===== src/rtl/seq_multiplier.sv =====
// Unsigned WIDTH x WIDTH shift-add multiplier, one partial product per clock, start/done handshake.
// Latency WIDTH cycles; optional early termination under SEQ_MULT_EARLY_TERM_EN. start ignored while busy.
module seq_multiplier #(
   parameter int WIDTH = 4
) (
   input  logic               clk,
   input  logic               rst_n,
   input  logic               start,
   input  logic [WIDTH-1:0]   a,
   input  logic [WIDTH-1:0]   b,
   output logic               in_ready,
   output logic               busy,
   output logic               done,
   output logic               res_valid,
   output logic [2*WIDTH-1:0] res
);

   localparam int PW = 2 * WIDTH;
   localparam int CW = $clog2(WIDTH + 1);
   localparam logic [CW-1:0] LAST = CW'(WIDTH - 1);

   typedef enum logic [1:0] {IDLE, RUN, DONE} state_t;

   state_t           state;
   logic [PW-1:0]    acc;
   logic [PW-1:0]    mcand;
   logic [PW-1:0]    acc_nxt;
   logic [WIDTH-1:0] mult;
   logic [WIDTH-1:0] mult_nxt;
   logic [CW-1:0]    count;
   logic             last;

   assign acc_nxt  = mult[0] ? acc + mcand : acc;
   assign mult_nxt = mult >> 1;

`ifdef SEQ_MULT_EARLY_TERM_EN
   // Stop as soon as no multiplier bits remain; the count exit still bounds the run.
   assign last = (count == LAST) || (mult_nxt == '0);
`else
   assign last = (count == LAST);
`endif

   always_ff @(posedge clk or negedge rst_n) begin
      if (!rst_n) begin
         state     <= IDLE;
         acc       <= '0;
         mcand     <= '0;
         mult      <= '0;
         count     <= '0;
         res       <= '0;
         res_valid <= 1'b0;
         done      <= 1'b0;
         busy      <= 1'b0;
         in_ready  <= 1'b1;
      end else begin
         case (state)
            IDLE, DONE: begin
               done <= 1'b0;
               if (start) begin
                  mcand     <= {{WIDTH{1'b0}}, a};
                  mult      <= b;
                  acc       <= '0;
                  count     <= '0;
                  state     <= RUN;
                  busy      <= 1'b1;
                  in_ready  <= 1'b0;
                  res_valid <= 1'b0;
               end
            end
            RUN: begin
               acc   <= acc_nxt;
               mcand <= mcand << 1;
               mult  <= mult_nxt;
               count <= count + CW'(1);
               if (last) begin
                  state     <= DONE;
                  res       <= acc_nxt;
                  done      <= 1'b1;
                  res_valid <= 1'b1;
                  busy      <= 1'b0;
                  in_ready  <= 1'b1;
               end
            end
            default: state <= IDLE;
         endcase
      end
   end

endmodule


===== config.mk =====
export PLATFORM = ihp-sg13g2
export DESIGN_NAME = seq_multiplier
export DESIGN_NICKNAME = d
export VERILOG_FILES = /design/src/rtl/seq_multiplier.sv
export SDC_FILE = /design/constraint.sdc
export NUM_CORES = 1
export LEC_CHECK = 0
export ABC_AREA = 0
export BUFFER_PORTS_ARGS = -buffer_cell sg13g2_buf_2
export CORE_UTILIZATION = 54
export CTS_CLUSTER_DIAMETER = 80
export DETAILED_ROUTE_END_ITERATION = 10
export PLACE_DENSITY = 0.81
export SYNTH_ARGS = -nofsm -noshare
export SYNTH_HDL_FRONTEND = slang
export SYNTH_SLANG_ARGS = --single-unit

===== constraint.sdc =====
create_clock -name clk -period 1.6 [get_ports clk]
set_input_delay 0.24 -clock clk [delete_from_list [all_inputs] [get_ports clk]]
set_output_delay 0.24 -clock clk [all_outputs]
set_load 0.03 [all_outputs]

==> results.ini, run 1 <==
[global_route]
grt_pass1_vias=1581
busiest_layer=Metal2
grt-ovfl-total=0
antenna_found_initial=0
grt_use_total_pct=6.39
grtUsagemetal3_pct=10.3
metal2_usage_pct=15.9
metal4_usage_pct=0
grt_max_degree=9
grt_pass1_wl_mm=9.26

[clock_network]
post_cts_resized=0
cts_root_buffer=buf_4
cts_inserted_buffers=9
hold_buffers=0
clkTransAtPathRegs_ps=40
ctsHtreeMaxLevel=3
tritoncts=built
cts_sinks=37
insertion_delay_ps=220
post-cts-setup-buffers=0
clockBufferDepth=2

[floorplan]
start_util_pct=57.4
num_io_pins=23
fp.dieW_um=115
taps=0
core-area_sq_um=6020
chipHeight_um=115
num_rows=20
die_area_sq_um=13200

[placed_design]
dp_hpwl_mm=4.04
gp_congestion=0.477
pre_cts_ws_ps=114
place.port_buffers=22

[synthesis]
muxShareOfSynthArea_pct=0
synth_area_sq_um=3460
synthXorXnorAreaFrac_pct=6.72
synth_seq_cells=37
syn_inst=211
yosysWarnings=1
synth-compound-area-share_pct=18.9
synth_comb_area_leader=compound AO/OA/AOI/OAI gates
syn_nets=222
synth-simple-area-share_pct=17.8
avgSynthCellArea_sq_um=16.4
seq_area_frac_synth_pct=52.4
ys_types=27

[critical_path]
crit_chain=nor2_2 -> o21ai_1 -> a221oi_1 -> buf_1 -> o21ai_1 -> a21oi_1 -> xor2_1 -> a21oi_1 -> a21o_1
crit_path_start_kind=flop
crit_arrival_ps=1590
cp-end-kind=flop
worstPathRequired_ps=1710
critPathBufInv=1
crit_family=compound AO/OA/AOI/OAI gates
cpPeakStageDelay_ps=270
path_max_fanout=5
worst-setup-path-type=flop to flop
crit_slowest_cell=a221oi_1

[detailed_routing]
ant_nets=0
vias_per_cell=6.12
dr_total_vias=1554
routed_wl_mm=5.50
dr.pass1.iters=4
drtIter0Drc=142
wl_per_cell_um=21.7
route.detailed.drc=0

[sta]
setup_viol=0
drv_fanout=0
fin_crit_sh_pct=92.6
fin_ws_ps=119
slew-limit-headroom_pct=82.7
max_freq_mhz=675
worstMarginPinSlew_ps=433
fin_crit_ps=1480
fin_skew_ps=5.17
slew_violations=0
tns_ps=0
hold_viol=0

[power_and_ir_drop]
powerDensity_nw_per_um2=935
peakVddDrop_mv=8.91
internal-power_uw=2460
p_sw_share_pct=31.8
pwr-share-seq_pct=54.1
power.switching_uw=1150
pwr-share-clk_pct=12.0
p_leak_uw=0.152
power_frac_comb_pct=33.9

[final_layout]
final_cell_mix=dfrbpq_1, o21ai_1, nand2_1
syn2layout_area_growth_pct=11.7
multi_input_area_sq_um=1500
nFillCells=322
drive_gt1_share_pct=13.8
antennaDiodeCount=0
final_common_cell=dfrbpq_1
seq_area_sq_um=1810
finalNetCount=264

[flow_run]
maxCapViolations=0

[status]
outcome=completed

[hold_path]
hp-class=input pin to flop

-- registers in the layout, indices dropped and copies added, names as in the netlist --
| register | count |
|---|---|
| res | 8 |
| done | 1 |
| mcand | 8 |
| count | 3 |
| busy | 1 |
| acc | 8 |
| in_ready | 1 |
| mult | 4 |
| res_valid | 1 |
| state | 2 |
-- path summary, 6_finish.rpt --
kind / start / end / slack (ps) / depth (start not counted)
worst max-delay path: acc[1]$_DFFE_PN0P_ / res[5]$_DFFE_PN0P_ / 120 / 9
worst min-delay path: start / count[2]$_DFFE_PN0P_ / 180 / 2
worst max register to register: acc[1]$_DFFE_PN0P_ / res[5]$_DFFE_PN0P_ / 120 / 9
worst min register to register: res[3]$_DFFE_PN0P_ / res[3]$_DFFE_PN0P_ / 280 / 2
max in group asynchronous: rst_n / res[6]$_DFFE_PN0P_ / 1030 / 2
min in group asynchronous: rst_n / mult[2]$_DFFE_PN0P_ / 240 / 1
-- synthesized netlist by cell type --
cell	number	area (sq um)
nand3b_1	2	25.4
nor2b_1	3	27.2
nor2_1	12	87.1
nand2_1	24	174
nand2b_1	7	63.5
nor2_2	2	21.8
and3_1	1	12.7
nand3_1	2	18.1
dfrbpq_1	37	1810
o21ai_1	30	272
buf_4	1	14.5
a21oi_1	13	118
inv_1	15	81.6
or2_1	3	27.2
nand2_2	1	10.9
buf_2	1	9.07
a221oi_1	4	58.1
xnor2_1	8	116
nand4_1	3	32.7
a22oi_1	6	65.1
a21o_1	11	140
or4_1	1	14.5
xor2_1	8	116
and2_1	6	54.4
nor4_1	1	10.9
nor3_1	4	36.3
buf_1	5	36.3
-- per-stage QoR --
step	std cells	cell area [sq um]	utilization [%]	total power [uW]	hold slack, ps
3_3_place_gp	240	3700	61.4	3130	271
4_1_cts	252	3850	63.9	3610	172
5_1_grt	254	3860	64.1	3850	163
3_5_place_dp	240	3700	61.4	3170	276
2_1_floorplan	211	3460	-	2850	263
6_report	254	3860	64.1	3610	181
-- worst reg2reg max path: stages (launching register included) --
cell and delay [ps]:
dfrbpq_1 220, nor2_2 60, o21ai_1 90, a221oi_1 270, buf_1 150, o21ai_1 80, a21oi_1 120, xor2_1 130
a21oi_1 120, a21o_1 130
-- per-layer routing --
metal   part of all wire, %  wire, um
Metal4                  1.0        57
Metal3                   46      2520
Metal2                   53      2930
Metal5                    0         0
-- cell families (layout without fill, tap and decap cells) --
group                  count (synthesis)  after routing
AO/OA/AOI/OAI                         64             64
XOR/XNOR                              16             16
buffers and inverters                 22             65
flip-flops                            37             37
AND/OR/NAND/NOR                       72             72
-- final cells by class --
cell class / count / area share, %
clock buffer: 9 / 3.38
clock inverter: 3 / 0.423
inverter: 15 / 2.11
multi-input combinational: 152 / 38.9
sequential: 37 / 46.9
timing repair buffer: 38 / 8.22
-- power groups by stage --
stage | Sequential, uW | Clock (uW) | Combinational (uW)
after floorplan | 2010 | 0 | 843
after global placement | 1950 | 0 | 1180
after detailed placement | 1970 | 0 | 1200
after CTS | 1950 | 444 | 1210
after global routing | 1990 | 485 | 1380
final | 1950 | 433 | 1220
Power figures use the tool's default switching activity.
==> run 2: changes to the inputs <==
--- a/config.mk
+++ b/config.mk
@@ -11,6 +11,7 @@
 export CTS_CLUSTER_DIAMETER = 80
 export DETAILED_ROUTE_END_ITERATION = 10
 export PLACE_DENSITY = 0.81
+export RECOVER_POWER = 50
 export SYNTH_ARGS = -nofsm -noshare
 export SYNTH_HDL_FRONTEND = slang
 export SYNTH_SLANG_ARGS = --single-unit
==> run 2 against run 1 <==
Net effect: combinational power barely moved; clock skew hardly changed; maximum frequency rose by 0.66%; die area stayed put; total power fell by 0.27%; first-iteration DRC count increased by 0.70%; sequential share of layout area rose by 0.13 points; clock power hardly changed; largest power group unchanged.
==> results.ini, run 2 (synthesized netlist as in run 1, its figures left out) <==
[floorplan]
num_rows=20  ; unchanged
start_util_pct=57.4  ; unchanged
die_area_sq_um=13200  ; unchanged
num_io_pins=23  ; unchanged
chipHeight_um=115  ; unchanged
fp.dieW_um=115  ; unchanged
taps=0  ; unchanged
core-area_sq_um=6020  ; unchanged

[final_layout]
seq_area_sq_um=1810  ; unchanged
multi_input_area_sq_um=1500  ; unchanged
drive_gt1_share_pct=11.4  ; was 13.8%
reg.largest.list=acc (8), mcand (8), res (8)  ; unchanged
final_common_cell=dfrbpq_1  ; unchanged
syn2layout_area_growth_pct=11.4  ; was 11.7%
finalNetCount=264  ; unchanged
final_cell_mix=dfrbpq_1, o21ai_1, nand2_1  ; unchanged
nFillCells=325  ; was 322
antennaDiodeCount=0  ; unchanged

[critical_path]
cpPeakStageDelay_ps=260  ; was 270 ps
worst-setup-path-type=flop to flop  ; unchanged
crit_arrival_ps=1580  ; was 1590 ps
worstPathRequired_ps=1710  ; about the same
cp-end-kind=flop  ; unchanged
crit_slowest_cell=a221oi_1  ; unchanged
crit_family=compound AO/OA/AOI/OAI gates  ; unchanged
crit_path_start_kind=flop  ; unchanged
critPathBufInv=1  ; unchanged
path_max_fanout=5  ; unchanged
crit_chain=nor2_2 -> o21ai_1 -> a221oi_1 -> buf_1 -> o21ai_1 -> a21oi_1 -> xor2_1 -> a21oi_1 -> a21o_1  ; unchanged

[sta]
slew-limit-headroom_pct=82.8  ; was 82.7%
drv_fanout=0  ; unchanged
hold_viol=0  ; unchanged
fin_crit_sh_pct=92.0  ; was 92.6%
tns_ps=0  ; unchanged
setup_viol=0  ; unchanged
max_freq_mhz=680  ; was 675 MHz
fin_crit_ps=1470  ; was 1480 ps
fin_skew_ps=5.33  ; was 5.17 ps
fin_ws_ps=129  ; was 119 ps
worstMarginPinSlew_ps=433  ; about the same
slew_violations=0  ; unchanged

[power_and_ir_drop]
pwr-share-seq_pct=54.2  ; was 54.1%
p_sw_share_pct=31.8  ; about the same
internal-power_uw=2450  ; was 2460 uW
power.switching_uw=1150  ; about the same
peakVddDrop_mv=8.91  ; about the same
powerDensity_nw_per_um2=935  ; about the same
power_frac_comb_pct=33.7  ; was 33.9%
p_leak_uw=0.151  ; was 0.152 uW
pwr-share-clk_pct=12.1  ; was 12.0%

[clock_network]
tritoncts=built  ; unchanged
clockBufferDepth=2  ; unchanged
cts_sinks=37  ; unchanged
ctsHtreeMaxLevel=3  ; unchanged
cts_root_buffer=buf_4  ; unchanged
insertion_delay_ps=220  ; about the same
clkTransAtPathRegs_ps=40  ; about the same
hold_buffers=0  ; unchanged
cts_inserted_buffers=9  ; unchanged

[global_route]
grt_max_degree=9  ; unchanged
grt_pass1_wl_mm=9.26  ; unchanged
grt_use_total_pct=6.39  ; unchanged
antenna_found_initial=0  ; unchanged
grt_pass1_vias=1581  ; unchanged
grt-ovfl-total=0  ; unchanged

[detailed_routing]
wl_per_cell_um=21.6  ; was 21.7 um
ant_nets=0  ; unchanged
route.detailed.drc=0  ; unchanged
drtIter0Drc=143  ; was 142
routed_wl_mm=5.50  ; about the same
dr_total_vias=1560  ; was 1,554
vias_per_cell=6.14  ; was 6.12
dr.pass1.iters=4  ; unchanged

[status]
outcome=completed  ; unchanged

[hold_path]
hp-class=input pin to flop  ; unchanged

[flow_run]
maxCapViolations=0  ; unchanged

[placed_design]
pre_cts_ws_ps=114  ; unchanged
gp_congestion=0.477  ; unchanged
place.port_buffers=22  ; unchanged
dp_hpwl_mm=4.04  ; unchanged

run 2: worst paths after layout:
path / start / endpoint / slack, ps / cells past startpoint
max in group asynchronous: rst_n / res[6]$_DFFE_PN0P_ / 970 / 2
worst min-delay path: start / count[2]$_DFFE_PN0P_ / 180 / 2
min in group asynchronous: rst_n / mult[2]$_DFFE_PN0P_ / 310 / 1
worst max-delay path: acc[1]$_DFFE_PN0P_ / res[5]$_DFFE_PN0P_ / 130 / 9
worst max register to register: acc[1]$_DFFE_PN0P_ / res[5]$_DFFE_PN0P_ / 130 / 9
worst min register to register: res[2]$_DFFE_PN0P_ / res[2]$_DFFE_PN0P_ / 280 / 2
run 2: metal layers:
| layer | GRT usage [%] | wire (um) |
|---|---|---|
| Metal3 | 10.3 | 2520 |
| Metal4 | 0 | 63 |
| Metal5 | 0 | 0 |
| Metal2 | 15.9 | 2910 |
run 2: final cells by class:
| class | count | share of cell area, % |
|---|---|---|
| sequential | 37 | 47.1 |
| multi-input combinational | 152 | 39.0 |
| timing repair buffer | 38 | 7.96 |
| clock buffer | 9 | 3.39 |
| inverter | 15 | 2.12 |
| clock inverter | 3 | 0.424 |
run 2: per-stage QoR:
step                std cells  cell area (sq um)  power, uW  util (%)  hold WS (ps)
floorplan                 211               3460       2850         -           263
global placement          240               3700       3130      61.4           271
detailed placement        240               3700       3170      61.4           276
CTS                       252               3850       3610      63.9           172
global route              254               3850       3850      63.9           163
finish                    254               3850       3600      63.9           181
run 2: what timing repair did:
item                                    in CTS  in global routing
gates resized for setup                      0                  0
endpoints found under the setup margin       0                  4
setup buffers                                0                  2
run 2: power by group through the flow:
| stage | Combinational, uW | Clock, uW | Sequential, uW |
|---|---|---|---|
| finish | 1210 | 434 | 1950 |
| CTS | 1210 | 444 | 1950 |
| detailed placement | 1200 | 0 | 1970 |
| global placement | 1180 | 0 | 1950 |
| floorplan | 843 | 0 | 2010 |
| global route | 1370 | 485 | 1990 |
run 2: worst register-to-register path: cells and delay by family (launching register included):
kind / cells / stage delay [ps]
flops: 1 / 220
buf+inv: 1 / 140
compound gates: 6 / 800
simple gates: 1 / 60
xor+xnor: 1 / 130
==> run 3: changes to the inputs <==
--- a/config.mk
+++ b/config.mk
@@ -8,6 +8,7 @@
 export ABC_AREA = 0
 export BUFFER_PORTS_ARGS = -buffer_cell sg13g2_buf_2
 export CORE_UTILIZATION = 54
+export CTS_BUF_LIST = sg13g2_buf_16
 export CTS_CLUSTER_DIAMETER = 80
 export DETAILED_ROUTE_END_ITERATION = 10
 export PLACE_DENSITY = 0.81
==> run 3 against run 2 <==
Net effect: sequential power barely moved; clock power rose to 2.6 times the previous value; clock skew fell by 4.0 ps; wire length rose by 0.18%; clock-buffer cell count did not move; die area did not move; global-route usage rose by 0.10 points.
==> results.ini, run 3 (synthesized netlist as in run 1, its figures left out) <==
[status]
outcome=completed  ; unchanged

[placed_design]
gp_congestion=0.477  ; unchanged
pre_cts_ws_ps=114  ; unchanged
dp_hpwl_mm=4.04  ; unchanged
place.port_buffers=22  ; unchanged
numPlacedInstances=240  ; unchanged

[hold_path]
hp-class=input pin to flop  ; unchanged

[sta]
hold_viol=0  ; unchanged
fin_ws_ps=104  ; was 129 ps
slew_violations=0  ; unchanged
drv_fanout=0  ; unchanged
slew-limit-headroom_pct=83.9  ; was 82.8%
max_freq_mhz=669  ; was 680 MHz
fin_skew_ps=1.35  ; was 5.33 ps
setup_viol=0  ; unchanged
fin_crit_ps=1500  ; was 1470 ps
worst_hold_slack_ps=250  ; was 181 ps
fin_crit_sh_pct=93.5  ; was 92.0%
worstMarginPinSlew_ps=403  ; was 433 ps

[power_and_ir_drop]
internal-power_uw=3070  ; was 2450 uW
power.switching_uw=1230  ; was 1150 uW
pwr-share-clk_pct=26.2  ; was 12.1%
power_frac_comb_pct=28.3  ; was 33.7%
p_sw_share_pct=28.7  ; was 31.8%
peakVddDrop_mv=12.8  ; was 8.91 mV
p_leak_uw=0.146  ; was 0.151 uW
powerDensity_nw_per_um2=1040  ; was 935 nW/um^2
p_total_uw=4300  ; was 3600 uW
pwr-share-seq_pct=45.5  ; was 54.2%

[critical_path]
crit_arrival_ps=1540  ; was 1580 ps
crit_path_start_kind=flop  ; unchanged
path_max_fanout=5  ; unchanged
worstPathRequired_ps=1640  ; was 1710 ps
cp-end-kind=flop  ; unchanged
worst-setup-path-type=flop to flop  ; unchanged

[clock_network]
tritoncts=built  ; unchanged
post_cts_resized=0  ; unchanged
ctsHtreeMaxLevel=3  ; unchanged
cts_root_buffer=buf_16  ; was buf_4
cts_sinks=37  ; unchanged
clockBufferDepth=2  ; unchanged
insertion_delay_ps=160  ; was 220 ps
clkTransAtPathRegs_ps=20  ; was 40 ps
cts_inserted_buffers=9  ; unchanged

[detailed_routing]
drtIter0Drc=78  ; was 143
wl_per_cell_um=21.7  ; was 21.6 um
wl_metal3_mm=2.52  ; unchanged
ant_nets=0  ; unchanged
route.detailed.drc=0  ; unchanged
vias_per_cell=6.09  ; was 6.14
routed_wl_mm=5.51  ; was 5.50 mm
wl_metal4_um=99  ; was 63 um
dr_total_vias=1548  ; was 1,560
routedLengthmetal2_mm=2.89  ; was 2.91 mm
dr.pass1.iters=4  ; unchanged

[final_layout]
drive_gt1_share_pct=11.0  ; was 11.4%
antennaDiodeCount=0  ; unchanged
nFillCells=293  ; was 325
syn2layout_area_growth_pct=19.4  ; was 11.4%
finalNetCount=264  ; unchanged
final_cells=254  ; unchanged
reg.largest.list=acc (8), mcand (8), res (8)  ; unchanged
utilization_pct=68.5  ; was 63.9%
final_cell_mix=dfrbpq_1, o21ai_1, nand2_1  ; unchanged
final_common_cell=dfrbpq_1  ; unchanged
seq_area_sq_um=1810  ; unchanged
multi_input_area_sq_um=1500  ; unchanged

[global_route]
grt_use_total_pct=6.50  ; was 6.39%
grt_max_degree=9  ; unchanged
grt_pass1_vias=1585  ; was 1,581
metal4_usage_pct=0  ; unchanged
metal2_usage_pct=16.2  ; was 15.9%
grt-ovfl-total=0  ; unchanged
grt_pass1_wl_mm=9.32  ; was 9.26 mm
antenna_found_initial=0  ; unchanged
busiest_layer=Metal2  ; unchanged
grtUsagemetal3_pct=10.5  ; was 10.3%

[floorplan]
die_area_sq_um=13200  ; unchanged
chipHeight_um=115  ; unchanged
fp.dieW_um=115  ; unchanged
num_rows=20  ; unchanged
num_io_pins=23  ; unchanged
start_util_pct=57.4  ; unchanged
core-area_sq_um=6020  ; unchanged
taps=0  ; unchanged

[flow_run]
maxCapViolations=0  ; unchanged

-- run 3: cell count changes in the layout (fill, tap and decap cells not counted) --
cell / previous run / this run
buf_16: 0 / 9
buf_1: 21 / 22
buf_2: 17 / 16
buf_4: 9 / 0
-- run 3: per-layer routing --
layer | part of all wire [%] | vias to the layer above
Metal4 | 1.8 | 0
Metal5 | 0 | -
Metal1 | - | 837
Metal3 | 46 | 15
Metal2 | 52 | 696
-- run 3: layout make-up --
cell class	instances	area share, %
sequential	37	43.9
multi-input combinational	152	36.4
clock buffer	9	9.89
timing repair buffer	38	7.39
inverter	15	1.98
clock inverter	3	0.396
-- run 3: final timing paths --
check,cells past startpoint,to,slack [ps],from
min in group asynchronous,1,mult[2]$_DFFE_PN0P_,390,rst_n
worst min-delay path,2,count[2]$_DFFE_PN0P_,250,start
worst max-delay path,9,res[5]$_DFFE_PN0P_,100,acc[1]$_DFFE_PN0P_
max in group asynchronous,2,res[6]$_DFFE_PN0P_,900,rst_n
worst min register to register,2,res[1]$_DFFE_PN0P_,280,res[1]$_DFFE_PN0P_
worst max register to register,9,res[5]$_DFFE_PN0P_,100,acc[1]$_DFFE_PN0P_
-- run 3: critical path: stages (launching register included) --
cell and delay, ps:
dfrbpq_1 210, nor2_2 60, o21ai_1 90, a221oi_1 280, buf_1 150, o21ai_1 80
a21oi_1 120, xor2_1 130, a21oi_1 120, a21o_1 130
-- run 3: timing repair --
action / CTS / global route
hold buffers: 0 / 0
setup endpoints to repair: 0 / 4
setup buffers: 0 / 2
-- run 3: per-stage QoR --
step	setup TNS [ps]	area (sq um)
2_1_floorplan	0	3460
3_3_place_gp	0	3700
3_5_place_dp	0	3700
4_1_cts	0	4120
5_1_grt	-6.27	4130
6_report	0	4130
-- run 3: power groups by stage --
stage | combinational [uW] | sequential, uW | clock, uW
floorplan | 843 | 2010 | 0
global placement | 1180 | 1950 | 0
detailed placement | 1200 | 1970 | 0
CTS | 1210 | 1960 | 1150
global route | 1370 | 2000 | 1190
finish | 1220 | 1960 | 1130
